File: src/rtl/aggregation_reader_if.sv
// Single-port data memory bus shared by the node-processing stages.
//   data_in  : read data, valid on the first rising edge after address is driven
//   address  : 11-bit word address
//   wr_en    : write strobe, one write per rising edge while high
//   data_out : write data
// master = the stage driving the memory, slave = the memory model.
interface aggregation_reader_if;
  logic [15:0] data_in;
  logic [10:0] address;
  logic        wr_en;
  logic [15:0] data_out;

  modport master (input data_in, output address, output wr_en, output data_out);
  modport slave (output data_in, input address, input wr_en, input data_out);
endinterface

File: src/rtl/aggregation_reader.sv
// Consumes the forAggregation flag (word 0x002). When started and the flag is 1, reads the
// neighbour-value count (0x003, clamped to MAX_VALUES) and that many words from VAL_BASE,
// sums them with 16-bit saturation, writes the sum (0x004) and count used (0x005), clears
// the flag and raises done. done holds until en re-arms the block.
// Ports:
//   clock, nrst        : clock, synchronous active-low reset
//   en, start          : re-arm (WAIT_EN only) / begin a pass (IDLE only)
//   mem                : memory master port (data_in, address, wr_en, data_out)
//   aggregate          : saturated sum of the last pass, 0 if no aggregation done
//   agg_valid          : last pass found the flag set and wrote results
//   done               : pass complete
module aggregation_reader #(
  parameter logic [10:0] VAL_BASE   = 11'h010,
  parameter int unsigned MAX_VALUES = 16
) (
  input  logic                        clock,
  input  logic                        nrst,
  input  logic                        en,
  input  logic                        start,
  aggregation_reader_if.master        mem,
  output logic [15:0]                 aggregate,
  output logic                        agg_valid,
  output logic                        done
);

  localparam logic [10:0] AddrFlag = 11'h002;
  localparam logic [10:0] AddrCnt  = 11'h003;
  localparam logic [10:0] AddrSum  = 11'h004;
  localparam logic [10:0] AddrUsed = 11'h005;
  localparam logic [15:0] MaxCnt   = 16'(MAX_VALUES);

  typedef enum logic [3:0] {
    StWaitEn, StIdle, StChkFlag, StLoadCnt, StAcc,
    StWrSum, StWrCnt, StClrFlag, StWrEnd, StFinish
  } state_e;

  state_e      state_q, state_d;
  logic [10:0] address_q, address_d;
  logic        wr_en_q, wr_en_d;
  logic [15:0] data_out_q, data_out_d;
  logic [15:0] aggregate_q, aggregate_d;
  logic        agg_valid_q, agg_valid_d;
  logic        done_q, done_d;
  logic [15:0] sum_q, sum_d;
  logic [15:0] cnt_q, cnt_d;
  logic [15:0] idx_q, idx_d;
  logic [16:0] sum_ext;
  logic [15:0] cnt_clamped;
  logic        last_read;

  assign sum_ext     = {1'b0, sum_q} + {1'b0, mem.data_in};
  assign cnt_clamped = (mem.data_in > MaxCnt) ? MaxCnt : mem.data_in;
  assign last_read   = (idx_q + 16'd1) == cnt_q;

  // State register
  always_ff @(posedge clock) begin
    if (!nrst) state_q <= StWaitEn;
    else       state_q <= state_d;
  end

  // Next-state logic
  always_comb begin
    state_d = state_q;
    case (state_q)
      StWaitEn:  if (en) state_d = StIdle;
      StIdle:    if (start) state_d = StChkFlag;
      StChkFlag: state_d = (mem.data_in == 16'h0001) ? StLoadCnt : StFinish;
      StLoadCnt: state_d = (cnt_clamped == 16'd0) ? StWrSum : StAcc;
      StAcc:     if (last_read) state_d = StWrSum;
      StWrSum:   state_d = StWrCnt;
      StWrCnt:   state_d = StClrFlag;
      StClrFlag: state_d = StWrEnd;
      StWrEnd:   state_d = StFinish;
      StFinish:  state_d = StWaitEn;
      default:   state_d = StWaitEn;
    endcase
  end

  // Output and datapath next values; all outputs are registered
  always_comb begin
    address_d   = address_q;
    wr_en_d     = 1'b0;
    data_out_d  = data_out_q;
    aggregate_d = aggregate_q;
    agg_valid_d = agg_valid_q;
    done_d      = done_q;
    sum_d       = sum_q;
    cnt_d       = cnt_q;
    idx_d       = idx_q;
    case (state_q)
      StWaitEn: begin
        if (en) begin
          done_d      = 1'b0;
          agg_valid_d = 1'b0;
          aggregate_d = 16'd0;
          sum_d       = 16'd0;
          address_d   = AddrFlag;
        end
      end
      StIdle:    if (start) address_d = AddrFlag;
      StChkFlag: begin
        if (mem.data_in == 16'h0001) address_d = AddrCnt;
        else                         agg_valid_d = 1'b0;
      end
      StLoadCnt: begin
        cnt_d = cnt_clamped;
        sum_d = 16'd0;
        idx_d = 16'd0;
        if (cnt_clamped != 16'd0) address_d = VAL_BASE;
      end
      StAcc: begin
        sum_d = sum_ext[16] ? 16'hFFFF : sum_ext[15:0];
        idx_d = idx_q + 16'd1;
        // Hold on the last word so the read window never runs past VAL_BASE+cnt-1
        if (!last_read) address_d = address_q + 11'd1;
      end
      StWrSum: begin
        address_d  = AddrSum;
        data_out_d = sum_q;
        wr_en_d    = 1'b1;
      end
      StWrCnt: begin
        address_d  = AddrUsed;
        data_out_d = cnt_q;
        wr_en_d    = 1'b1;
      end
      StClrFlag: begin
        address_d  = AddrFlag;
        data_out_d = 16'd0;
        wr_en_d    = 1'b1;
      end
      StWrEnd: begin
        aggregate_d = sum_q;
        agg_valid_d = 1'b1;
      end
      StFinish: done_d = 1'b1;
      default: ;
    endcase
  end

  always_ff @(posedge clock) begin
    if (!nrst) begin
      address_q   <= AddrFlag;
      wr_en_q     <= 1'b0;
      data_out_q  <= 16'd0;
      aggregate_q <= 16'd0;
      agg_valid_q <= 1'b0;
      done_q      <= 1'b0;
      sum_q       <= 16'd0;
      cnt_q       <= 16'd0;
      idx_q       <= 16'd0;
    end else begin
      address_q   <= address_d;
      wr_en_q     <= wr_en_d;
      data_out_q  <= data_out_d;
      aggregate_q <= aggregate_d;
      agg_valid_q <= agg_valid_d;
      done_q      <= done_d;
      sum_q       <= sum_d;
      cnt_q       <= cnt_d;
      idx_q       <= idx_d;
    end
  end

  assign mem.address  = address_q;
  assign mem.wr_en    = wr_en_q;
  assign mem.data_out = data_out_q;
  assign aggregate    = aggregate_q;
  assign agg_valid    = agg_valid_q;
  assign done         = done_q;

endmodule

File: src/flat_wrapper.sv
// flat-port wrapper written by rule: the top's interface ports become plain ports
module aggregation_reader_flat 
#(
  parameter logic [10:0] VAL_BASE   = 11'h010,
  parameter int unsigned MAX_VALUES = 16
)
  (clock, nrst, en, start, aggregate, agg_valid, done, mem_data_in, mem_address, mem_wr_en, mem_data_out);
  aggregation_reader_if mem_i ();
  input  logic clock;
  input  logic nrst;
  input  logic en;
  input  logic start;
  output logic [15:0] aggregate;
  output logic agg_valid;
  output logic done;
  input wire logic [$bits(mem_i.data_in)-1:0] mem_data_in;
  output wire logic [$bits(mem_i.address)-1:0] mem_address;
  output wire logic [$bits(mem_i.wr_en)-1:0] mem_wr_en;
  output wire logic [$bits(mem_i.data_out)-1:0] mem_data_out;
  assign mem_i.data_in = mem_data_in;
  assign mem_address = mem_i.address;
  assign mem_wr_en = mem_i.wr_en;
  assign mem_data_out = mem_i.data_out;
  aggregation_reader #(.VAL_BASE(VAL_BASE), .MAX_VALUES(MAX_VALUES)) u_core (.clock(clock), .nrst(nrst), .en(en), .start(start), .mem(mem_i), .aggregate(aggregate), .agg_valid(agg_valid), .done(done));
endmodule
File: config.mk
export PLATFORM = asap7
export DESIGN_NAME = aggregation_reader_flat
export DESIGN_NICKNAME = d
export VERILOG_FILES = /design/src/rtl/aggregation_reader_if.sv /design/src/rtl/aggregation_reader.sv /design/src/flat_wrapper.sv
export SDC_FILE = /design/constraint.sdc
export NUM_CORES = 1
export LEC_CHECK = 0
export BUFFER_PORTS_ARGS = -buffer_cell BUFx2_ASAP7_75t_R
export CAP_MARGIN = 20
export CELL_PAD_IN_SITES_DETAIL_PLACEMENT = 0
export CELL_PAD_IN_SITES_GLOBAL_PLACEMENT = 1
export CORE_ASPECT_RATIO = 1.5
export CORE_MARGIN = 0.75
export CORE_UTILIZATION = 50
export CORNER = TC
export DETAILED_ROUTE_END_ITERATION = 8
export PLACE_DENSITY = 0.85
export SETUP_SLACK_MARGIN = 40.0
export SYNTH_ARGS = -nofsm -noshare
export SYNTH_HDL_FRONTEND = slang
export SYNTH_SLANG_ARGS = --single-unit
export TNS_END_PERCENT = 20
File: constraint.sdc
# times in ps, capacitances in fF
create_clock -name clock -period 1353 [get_ports clock]
set_clock_uncertainty 20 [all_clocks]
set_input_delay 270.6 -clock clock [delete_from_list [all_inputs] [get_ports clock]]
set_output_delay 270.6 -clock clock [all_outputs]
set_load 5 [all_outputs]
## Word level (Yosys, flattened, before mapping)

Index checks and enable logic that the tools add are counted.

| cells by class | value |
|---|---|
| add/subtract/negate cells | 3 |
| magnitude comparators | 1 |
| equal/unequal tests | 18 |
| muxes and demuxes | 24 |
| reductions and logical operators | 17 |

Operators by type and width:

| cell | number |
|---|---|
| $pmux W16 S3 | 2 |
| $pmux W11 S8 | 1 |
| $pmux W16 S2 | 2 |
| $mux W11 | 5 |
| $mux W16 | 3 |
| $pmux W4 S9 | 1 |
| $add A16 B16 Y17 | 1 |
| $add A16 B1 Y16 const B | 1 |
| $eq A16 B1 Y1 const B | 1 |
| $eq A16 B16 Y1 | 1 |
| $eq A4 B3 Y1 const B | 4 |
| $gt A16 B5 Y1 const B | 1 |
| $logic_not A16 Y1 | 1 |
| $mux W4 | 4 |
| $reduce_bool A16 Y1 | 1 |
| $add A11 B1 Y11 const B | 1 |
| $reduce_bool A3 Y1 | 3 |
| $eq A4 B2 Y1 const B | 2 |
| $eq A4 B4 Y1 const B | 2 |
| $ne A2 B2 Y1 const B | 4 |
| $reduce_bool A8 Y1 | 1 |
| $ne A2 B1 Y1 const B | 3 |
| $reduce_and A2 Y1 | 3 |
| $reduce_and A3 Y1 | 2 |
| other kinds (8) | 13 |

| storage, ports and cells | value |
|---|---|
| register bits after elaboration | 98 |
| bits of input ports | 20 |
| word-level logic and storage cells | 73 |

## Logic depth before layout (Yosys ltp)

Gate-level depths: netlist of run 1.

| logic depth | value |
|---|---|
| depth after elaboration | 5 |
| depth in mapped cells | 13 |
| depth with buffers taken out | 13 |

## Worst setup path after synthesis of run 1

Ideal clock, no wire load.

| path | value |
|---|---|
| kind | input to register |
| start point | in mem_data_in[6] |
| end point | reg u_core.address_q[7], in the netlist u_core.mem.address[7] |
| library setup time | 17.9 ps |
| arrival | 590.3 ps |
| setup slack | 724.8 ps |
| stages | 9 |
| cell sequence | OR5x1 OR5x1 OR5x1 AND3x2 OR4x2 NOR2x2 AND2x4 AND3x1 OA21x2 |

| on the way | value |
|---|---|
| longest elaborated chain between the ends | 5 |
| elaborated cells between the ends (all ways) | 7 |
| classes of those cells | order compare: 1; eq/ne: 3; mux: 1; reduce/logical: 2 |

RTL lines:

| element | RTL line | source |
|---|---|---|
| from (decl) | flat_wrapper.sv:16 | `input wire logic [$bits(mem_i.data_in)-1:0] mem_data_in;` |
| $gt A16 B5 Y1 | aggregation_reader.sv:52 | `assign cnt_clamped = (mem.data_in > MaxCnt) ? MaxCnt : mem.data_in;` |
| $mux W16 | aggregation_reader.sv:52 |  |
| $reduce_bool A16 Y1 | aggregation_reader.sv:109 | `if (cnt_clamped != 16'd0) address_d = VAL_BASE;` |
| $ne A2 B1 Y1 (no source line) | n/a |  |
| $reduce_and A6 Y1 (no source line) (*) | n/a |  |
| to (signal assigned) | aggregation_reader.sv:143 | `address_q <= AddrFlag;` |
| to (signal assigned) | aggregation_reader.sv:153 | `address_q <= address_d;` |
| to (decl) | aggregation_reader.sv:38 | `logic [10:0] address_q, address_d;` |

Every way passes the cells marked *; elsewhere a longest branch is shown, timed or not.
A chain may end at the register's enable or synchronous reset.

## Worst setup path in the final report of run 1

| path | value |
|---|---|
| start point | in mem_data_in[6] |
| end point | reg u_core.address_q[9], in the netlist u_core.mem.address[9] |

Same word-level chain as after synthesis.

==> results of run 1 <==
## final timing paths
| check | from | to | cells past startpoint | slack (ps) |
|---|---|---|---|---|
| setup / recovery | mem_data_in[6] | u_core.mem.address[9]$_SDFFE_PN0P_ | 10 | 741 |
| hold / removal | u_core.done$_SDFFE_PN0P_ | u_core.done$_SDFFE_PN0P_ | 1 | 47 |
| setup reg to reg | u_core.sum_q[0]$_SDFFE_PN0P_ | u_core.sum_q[15]$_SDFFE_PN0P_ | 13 | 898 |
| hold reg to reg | u_core.done$_SDFFE_PN0P_ | u_core.done$_SDFFE_PN0P_ | 1 | 47 |
## stage by stage
| stage | util [%] | total power, uW | setup slack (ps) |
|---|---|---|---|
| 4_1_cts | 55.6 | 151 | 747 |
| 3_3_place_gp | 54.3 | 107 | 679 |
| 3_5_place_dp | 54.3 | 107 | 673 |
| 5_1_grt | 55.6 | 154 | 739 |
| 6_report | 55.6 | 150 | 741 |
| 2_1_floorplan | - | 103 | 725 |
## registers in the layout (all words and copies together) (netlist names)
name and flops:
u_core.agg_valid 1, u_core.aggregate 16, u_core.cnt_q 5, u_core.done 1, u_core.idx_q 16, u_core.mem.address 11, u_core.mem.data_out 16, u_core.mem.wr_en 1
u_core.state_q 4, u_core.sum_q 16
## power breakdown
part	switching (uW)	leakage [uW]	total [uW]	internal, uW
clock	30.0	0.00198	46.3	16.3
combinational	14.3	0.0596	25.0	10.6
sequential	1.88	0.0190	79.0	77.1
total	46.2	0.0807	150	104
## per-layer routing
metal	GRT usage [%]	wire [um]
M7	0	0
M6	0	0
M5	2.61	37
M4	2.05	94
M3	24.1	925
M2	20.1	563
## cell type report
cell class              count  share of cell area, %
well taps                 112                   3.85
repair buffers             67                   5.79
inverters                  96                   4.95
clock inverters             6                   1.22
clock buffers              10                   1.22
multi-input cells         410                   53.1
flip-flops and latches     87                   29.9
## placed cells by master (no fill, tap or decap), types with 2 or more instances in the layout
master and count:
AO32x1 23, MAJx2 9, OR4x1 7, NAND2x1 15
AND2x4 2, BUFx3 2, OAI21x1 15, BUFx4 9
AOI21x1 6, OA211x2 19, OR4x2 3, DFFHQNx1 87
OR5x1 5, BUFx2 65, AO21x1 46, CKINVDCx5p33 2
AND3x1 23, AND4x1 9, OR2x2 5, OAI22x1 30
AND2x2 66, INVx5 2, AO221x1 9, OR3x1 19
XOR2x2 4, AO22x1 5, INVx1 96, OA21x2 28
AND5x1 5, XNOR2x2 25, FAx1 2, NOR2x1 18
AOI211x1 2
## synthesized netlist by cell type, types with 9 or more instances
cell type / count / area share [%]
AO21x1: 46 / 5.2
OA211x2: 19 / 2.9
XNOR2x2: 25 / 5.2
INVx1: 96 / 5.4
OAI22x1: 30 / 5.7
AND2x2: 66 / 7.5
MAJx2: 9 / 1.5
OA21x2: 28 / 3.7
NAND2x1: 15 / 1.7
AND4x1: 9 / 1.2
DFFHQNx1: 87 / 33
AND3x1: 23 / 2.6
BUFx2: 34 / 3.2
OAI21x1: 15 / 2.3
NOR2x1: 18 / 2.0
OR3x1: 19 / 2.1
AO221x1: 9 / 1.7
AO32x1: 23 / 3.5
## critical path: cells and delay by family
family                 cells  cell delay [ps]
and+or+nand+nor            8              325
buffers and inverters      1               24
AOI/OAI and AO/OA          1               22
## cells by family after synthesis
group	Yosys count	share of synthesized area [%]
AO/OA/AOI/OAI	188	28.3
adder cells (fa/ha/maj)	11	2.06
XOR/XNOR	29	6.02
buffers and inverters	132	8.86
AND/OR/NAND/NOR	182	21.9
flip-flops	87	32.8
==> flow_summary.ini, run 1 <==
[cts]
htreeDepth = 3
cts_tree = done
clk_pin_slew_ps = 28
clock_latency_ps = 67
cts_sinks = 87
cts-root-buf = BUFx4
cts_buffer_depth = 2
cts-resized-gates = 0
cts_setup_buffers = 0
cts_made_buffers = 9
cts_hold_buf = 0

[global_route]
grt_pass1_wl_mm = 2.61
grt_pass1_vias = 5506
grt-ovfl-total = 0
track_usage_pct = 10.2
grt_max_degree = 83

[final_layout]
fillCellCount = 854
drive_gt1_share_pct = 37.1
final_cells = 788
multi_input_area_um2 = 45.1
finalInstanceArea_um2 = 84.9
synthToLayoutAreaGrowth_pct = 9.82
antenna_cells = 0
nets = 693
ff_latch_area_um2 = 25.4

[sta]
whs_ps = 46.8
rsz0062_at_grt = false
finalCritPeriodShare_pct = 45.3
drv_slew = 0
fmax_ghz = 1.63
setup_violations = 0
post-route-min-period_ps = 612
setup_tns_ps = 0
timing.slew.headroom_pct = 24.0
tightestPinTransition_ps = 243
hold_viol = 0

[yosys]
synth_fp_nets = 651
syn_area_um2 = 77.3
synthCells = 629
syn_area_per_cell_um2 = 0.123
yosysSeqAreaShare_pct = 32.8
synth-main-ff-cell = DFFHQNx1
synth-seq-cells = 87
async_flop_share_pct = 0
ys_types = 40
yosysWarnings = 1

[outcome]
status = complete, no violations

[die]
dieArea_um2 = 195
coreArea_um2 = 153
fp.dieH_um = 16.7
start_util_pct = 50.6
die_w_um = 11.7
ios = 66
row_count = 56

[route]
drt_iter0_markers = 130
detail_route.wl_per_cell_um = 2.06
final_antenna_net_count = 0
drc = 0
vias_per_cell = 7.26
dr.pass1.iters = 4
via_count = 5721
drt_wl_total_mm = 1.62

[setup_path]
critPathArrivalTime_ps = 645
worstPathCellList = BUFx2 > OR5x1 > OR5x1 > OR5x1 > AND3x2 > OR4x2 > NOR2x2 > AND2x4 > AND3x1 > OA21x2
crit_path_end_kind = flip-flop
critPathMaxStageDelay_ps = 57
worstPathMaxFanout = 8
slowest_stage = OR5x1
worst-endpoint-required_ps = 1385
worst-setup-path-type = input pin to flip-flop
crit_path_frequent_cell = OR5x1
startpoint_type = input pin

[pwr]
power.leakage_uw = 0.0807
power_density_mw_per_mm2 = 1770
irDropWorstVdd_mv = 0.683

[placed_design]
detailed_place_hpwl_mm = 1.19
place_congestion = 0.562
dp_cells = 772
placed_area_um2 = 82.8
io_buffers = 65

[flow_run]
maxCapViolations = 0

[hold_path]
hp-class = flip-flop to flip-flop
Note: power is estimated with default switching activity, not from simulation.
==> run 2, diff against run 1 <==
--- a/config.mk
+++ b/config.mk
@@ -5,16 +5,17 @@
 export SDC_FILE = /design/constraint.sdc
 export NUM_CORES = 1
 export LEC_CHECK = 0
+export ABC_AREA = 1
 export BUFFER_PORTS_ARGS = -buffer_cell BUFx2_ASAP7_75t_R
 export CAP_MARGIN = 20
 export CELL_PAD_IN_SITES_DETAIL_PLACEMENT = 0
 export CELL_PAD_IN_SITES_GLOBAL_PLACEMENT = 1
 export CORE_ASPECT_RATIO = 1.5
 export CORE_MARGIN = 0.75
-export CORE_UTILIZATION = 50
+export CORE_UTILIZATION = 47
 export CORNER = TC
 export DETAILED_ROUTE_END_ITERATION = 8
-export PLACE_DENSITY = 0.85
+export PLACE_DENSITY = 0.8
 export SETUP_SLACK_MARGIN = 40.0
 export SYNTH_ARGS = -nofsm -noshare
 export SYNTH_HDL_FRONTEND = slang
==> constraint.sdc (replaced) <==
# times in ps, capacitances in fF
create_clock -name clock -period 614 [get_ports clock]
set_clock_uncertainty 20 [all_clocks]
set_input_delay 122.8 -clock clock [delete_from_list [all_inputs] [get_ports clock]]
set_output_delay 122.8 -clock clock [all_outputs]
set_load 5 [all_outputs]
==> flow_summary.ini, run 2 <==
[cts]
cts_hold_buf = 0
cts_buffer_depth = 2
cts-root-buf = BUFx4
clock_latency_ps = 67
cts-resized-gates = 0
clk_pin_slew_ps = 29
cts_made_buffers = 9
cts_tree = done
cts_sinks = 87
cts_setup_buffers = 0
htreeDepth = 3

[final_layout]
multi_input_area_um2 = 49.5
final_cell_mix = 126 x INVx1, 87 x DFFHQNx1, 70 x AND2x2, 67 x BUFx2
antenna_cells = 0
ff_latch_area_um2 = 25.4
fillCellCount = 974
nets = 767
final_common_cell = INVx1
synthToLayoutAreaGrowth_pct = 10.3
drive_gt1_share_pct = 28.8
final_util_pct = 52.2

[sta]
setup_violations = 0
rsz0062_at_grt = false
hold_viol = 0
post-route-min-period_ps = 457
drv_slew = 0
timing.slew.headroom_pct = 40.5
tightestPinTransition_ps = 190
whs_ps = 38.0
finalCritPeriodShare_pct = 74.5
setup_tns_ps = 0
fmax_ghz = 2.19

[yosys]
synth_most_common_cell = INVx1
synth-adder-area-share_pct = 0.651
yosysSeqAreaShare_pct = 30.6
synth_simple_gate_area_share_pct = 27.8
synthCells = 694
synth_top_cell_by_area = DFFHQNx1
ys_types = 36
synth_compound_area_share_pct = 23.6
syn_area_um2 = 82.9
async_flop_share_pct = 0
synth_top_area_share_pct = 30.6
synth_fp_nets = 716
synth_common_cells = 127 x INVx1, 87 x DFFHQNx1, 70 x AND2x2
synth_comb_area_leader = simple AND/OR/NAND/NOR gates
synth.area.top_cells = DFFHQNx1 31%, AND2x2 7.4%, AOI21x1 7.0%
syn_area_per_cell_um2 = 0.119
yosysWarnings = 1
synth-main-ff-cell = DFFHQNx1
synth-seq-cells = 87
synthXorXnorAreaFrac_pct = 7.58

[setup_path]
crit_path_end_kind = flip-flop
reg2reg_slack_ps = 157
worst-endpoint-required_ps = 642
worstSetupStartpoint = u_core.idx_q[0]$_SDFFE_PN0P_
r2r_cells = 11
crit_end = u_core.mem.address[1]$_SDFFE_PN1P_
critPathArrivalTime_ps = 485
r2r-end = u_core.mem.address[1]$_SDFFE_PN1P_
startpoint_type = flip-flop
critPathMaxStageDelay_ps = 80
cp.depth = 11
worst-setup-path-type = flip-flop to flip-flop
critPathBufInv = 1
path_delay_family = simple AND/OR/NAND/NOR gates
worstPathCellList = NOR2x2 > NAND2x2 > NOR3x2 > AND2x2 > XOR2x2 > INVx1 > NAND3x1 > NOR2x1 > AOI21x1 > NAND3x1 > NAND3x1
timing.rr.start = u_core.idx_q[0]$_SDFFE_PN0P_
crit_path_frequent_cell = NAND3x1
worstPathMaxFanout = 11
slowest_stage = DFFHQNx1

[die]
start_util_pct = 47.4
fp.dieH_um = 17.8
coreArea_um2 = 175
die_w_um = 12.3
ios = 66
row_count = 60
dieArea_um2 = 219

[pwr]
pwr-share-comb_pct = 28.6
power.leakage_uw = 0.0847
p_sw_uw = 157
power_density_mw_per_mm2 = 4760
intPower_uw = 277
power_uw = 435
sw_frac_of_total_pct = 36.1
clkPwrFrac_pct = 29.5
seqPwrFrac_pct = 41.9
irDropWorstVdd_mv = 1.66

[placed_design]
io_buffers = 65
detailed_place_hpwl_mm = 1.34
place_congestion = 0.566

[route]
drc = 0
dr.pass1.iters = 4
detail_route.wl_per_cell_um = 2.04
vias_per_cell = 6.87
drt_iter0_markers = 96
drt_wl_total_mm = 1.77
via_count = 5973
final_antenna_net_count = 0

[hold_path]
hp-class = flip-flop to flip-flop

[global_route]
grt-ovfl-total = 0
grt_pass1_wl_mm = 2.81
grt_max_degree = 55
grt_pass1_vias = 5855
track_usage_pct = 10.1

[flow_run]
maxCapViolations = 0

[outcome]
status = complete, no violations
-- run 2: cell count changes after synthesis, moves of 18 or more --
cell,change
AO21x1,-19
NAND3x1,+19
NOR2x1,+32
INVx1,+31
AOI21x1,+44
XOR2x2,+18
AO32x1,+20
NAND2x1,+33
OAI22x1,-27
OA21x2,-21
-- run 2: through the flow --
stage | setup WS (ps) | area [um^2] | std cells
after floorplan | 184 | 82.9 | 694
after global placement | 119 | 89.1 | 854
after detailed placement | 113 | 89.1 | 854
after CTS | 156 | 91.4 | 870
after global routing | 140 | 91.4 | 870
final | 157 | 91.4 | 870
-- run 2: power by group through the flow --
| stage | sequential [uW] | clock (uW) | combinational [uW] |
|---|---|---|---|
| floorplan | 187 | 0 | 114 |
| global placement | 189 | 0 | 123 |
| detailed placement | 189 | 0 | 124 |
| CTS | 182 | 129 | 125 |
| global route | 182 | 135 | 130 |
| finish | 182 | 128 | 125 |
-- run 2: worst min path at each step --
stage                                             start                                  end  slack (ps)  depth (start not counted)
floorplan           u_core.mem.data_out[0]$_SDFFE_PN0P_  u_core.mem.data_out[0]$_SDFFE_PN0P_          36                          1
global placement    u_core.mem.data_out[3]$_SDFFE_PN0P_  u_core.mem.data_out[3]$_SDFFE_PN0P_          39                          1
finish              u_core.mem.data_out[3]$_SDFFE_PN0P_  u_core.mem.data_out[3]$_SDFFE_PN0P_          38                          1
CTS                 u_core.mem.data_out[3]$_SDFFE_PN0P_  u_core.mem.data_out[3]$_SDFFE_PN0P_          39                          1
detailed placement  u_core.mem.data_out[1]$_SDFFE_PN0P_  u_core.mem.data_out[1]$_SDFFE_PN0P_          39                          1
global route        u_core.mem.data_out[1]$_SDFFE_PN0P_  u_core.mem.data_out[1]$_SDFFE_PN0P_          40                          1
-- run 2: cell families after synthesis --
logic type	count (synthesis)
AND/OR/NAND/NOR	236
AO/OA/AOI/OAI	171
buffers and inverters	158
flip-flops	87
XOR/XNOR	39
adder cells (fa/ha/maj)	3
-- run 2: worst reg2reg max path, stage by stage (launching register included) --
cell	delay [ps]
DFFHQNx1	80
NOR2x2	47
NAND2x2	32
NOR3x2	27
AND2x2	27
XOR2x2	36
INVx1	12
NAND3x1	19
NOR2x1	18
AOI21x1	76
NAND3x1	27
NAND3x1	19
-- run 2: routing by layer --
metal | wire [um] | up-vias | global-route usage [%]
M2 | 561 | 3247 | 18.5
M3 | 1040 | 296 | 24.6
M7 | 0 | - | 0
M4 | 111 | 64 | 1.92
M1 | - | 2366 | -
M5 | 57 | 0 | 3.07
M6 | 0 | 0 | 0
-- run 2: area by class of cell --
cell class	count	area share (%)
multi-input cells	449	54.1
clock buffers	14	2.25
clock inverters	2	0.207
inverters	128	6.16
well taps	120	3.83
flip-flops and latches	87	27.8
repair buffers	70	5.66
==> run 3, diff against run 2 <==
--- a/config.mk
+++ b/config.mk
@@ -12,10 +12,10 @@
 export CELL_PAD_IN_SITES_GLOBAL_PLACEMENT = 1
 export CORE_ASPECT_RATIO = 1.5
 export CORE_MARGIN = 0.75
-export CORE_UTILIZATION = 47
+export CORE_UTILIZATION = 42
 export CORNER = TC
 export DETAILED_ROUTE_END_ITERATION = 8
-export PLACE_DENSITY = 0.8
+export PLACE_DENSITY = 0.76
 export SETUP_SLACK_MARGIN = 40.0
 export SYNTH_ARGS = -nofsm -noshare
 export SYNTH_HDL_FRONTEND = slang
==> constraint.sdc (replaced) <==
# times in ps, capacitances in fF
create_clock -name clock -period 390 [get_ports clock]
set_clock_uncertainty 20 [all_clocks]
set_input_delay 78 -clock clock [delete_from_list [all_inputs] [get_ports clock]]
set_output_delay 78 -clock clock [all_outputs]
set_load 5 [all_outputs]
==> flow_summary.ini, run 3 (synthesis results as in run 2) <==
[outcome]
status = complete, no violations

[final_layout]
synthToLayoutAreaGrowth_pct = 15.8
multi_input_area_um2 = 49.7
finalInstanceArea_um2 = 96.0
nets = 809
ff_latch_area_um2 = 25.4
fillCellCount = 1066
final_common_cell = INVx1
antenna_cells = 0
final_cell_mix = 122 x INVx1, 87 x DFFHQNx1, 70 x AND2x2, 65 x BUFx2
final_util_pct = 49.3
drive_gt1_share_pct = 33.5

[setup_path]
worst-endpoint-required_ps = 422
crit_path_end_kind = flip-flop
startpoint_type = flip-flop
worstPathMaxFanout = 11
critPathArrivalTime_ps = 406
worst-setup-path-type = flip-flop to flip-flop
r2r_cells = 14

[placed_design]
io_buffers = 65
post-place-ws_ps = -10.0
placed_area_um2 = 91.7
place_congestion = 0.569
detailed_place_hpwl_mm = 1.39

[pwr]
clkPwrFrac_pct = 28.9
pwr-share-comb_pct = 31.4
sw_frac_of_total_pct = 35.8
seqPwrFrac_pct = 39.7
power_density_mw_per_mm2 = 7510
p_sw_uw = 258
irDropWorstVdd_mv = 2.42
power.leakage_uw = 0.0936
intPower_uw = 462

[cts]
htreeDepth = 3
clk_pin_slew_ps = 30
cts_made_buffers = 9
cts_hold_buf = 0
cts_buffer_depth = 2
cts-root-buf = BUFx4
cts_tree = done
clock_latency_ps = 68
cts_sinks = 87

[route]
via_count = 6163
vias_per_cell = 6.71
dr.pass1.iters = 4
detail_route.wl_per_cell_um = 2.02
drt_wl_total_mm = 1.85
final_antenna_net_count = 0
drt_iter0_markers = 111
drc = 0

[global_route]
grt_pass1_wl_mm = 2.93
grt_pass1_vias = 6144
grt_max_degree = 54
grt-ovfl-total = 0
track_usage_pct = 9.76

[die]
start_util_pct = 42.6
ios = 66
fp.dieH_um = 18.7
row_count = 63
die_w_um = 13.0
coreArea_um2 = 195
dieArea_um2 = 243

[hold_path]
worstHoldPathCells = 5
hp-class = input pin to flip-flop

[flow_run]
maxCapViolations = 0

[sta]
final.setup.worst_slack_ps = 15.9
hold_viol = 0
rsz0062_at_grt = true
timing.slew.headroom_pct = 59.1
post-route-min-period_ps = 374
finalCritPeriodShare_pct = 95.9
fmax_ghz = 2.67
setup_violations = 0
tightestPinTransition_ps = 131
drv_slew = 0
## run 3: changes by cell type in the layout (fill, tap and decap cells not counted), sizes merged
cell and delta:
BUF +40, INV +2
## run 3: stage by stage
stage          std cells  TNS, ps  hold WS, ps  power (uW)
3_5_place_dp         884     -129         39.2         508
2_1_floorplan        694        0         36.4         474
5_1_grt              918        0         29.4         741
3_3_place_gp         884    -92.1         38.6         506
6_report             918        0         33.4         721
4_1_cts              917        0         30.0         724
## run 3: power by group through the flow
| stage | clock network (uW) | registers, uW | logic [uW] |
|---|---|---|---|
| 2_1_floorplan | 0 | 295 | 180 |
| 3_3_place_gp | 0 | 298 | 208 |
| 3_5_place_dp | 0 | 298 | 210 |
| 4_1_cts | 212 | 286 | 226 |
| 5_1_grt | 220 | 287 | 235 |
| 6_report | 208 | 286 | 227 |
## run 3: routing by layer
metal	global-route usage, %	wire (um)
M6	0	0
M3	23.8	1080
M5	3.04	57
M7	0	0
M2	17.7	615
M4	2.14	98
## run 3: repair_timing
item                                   CTS  global route
gates cloned                             1             0
endpoints found under the hold margin    0             0
setup buffers                           16             1
pin swaps                               19             0
resized for setup                        6             0
setup endpoints to repair               28            40
## run 3: critical path: stages, from the launching register on
cell	delay (ps)
DFFHQNx1	60
INVx2	17
NAND2x2	11
FAx1	26
INVx1	22
AOI22x1	19
AOI21x1	15
OA21x2	29
OAI21x1	19
AOI21x1	18
OAI21x1	19
AOI21x1	17
BUFx6f	25
AO21x1	25
AOI21x1	13
## run 3: area by class of cell
class                      instances  area share [%]
clock buffer                      12            2.08
clock inverter                     4           0.365
multi-input combinational        449            51.8
tap                              126            3.83
sequential                        87            26.4
timing repair buffer             112            9.59
inverter                         128            5.92
## run 3: path summary, 6_finish.rpt
kind,end,from,slack [ps]
max,u_core.sum_q[6]$_SDFFE_PN0P_,u_core.sum_q[0]$_SDFFE_PN0P_,16
min,u_core.state_q[0]$_SDFFE_PN0P_,start,33
max reg2reg,u_core.sum_q[6]$_SDFFE_PN0P_,u_core.sum_q[0]$_SDFFE_PN0P_,16
min reg2reg,u_core.mem.data_out[3]$_SDFFE_PN0P_,u_core.mem.data_out[3]$_SDFFE_PN0P_,39
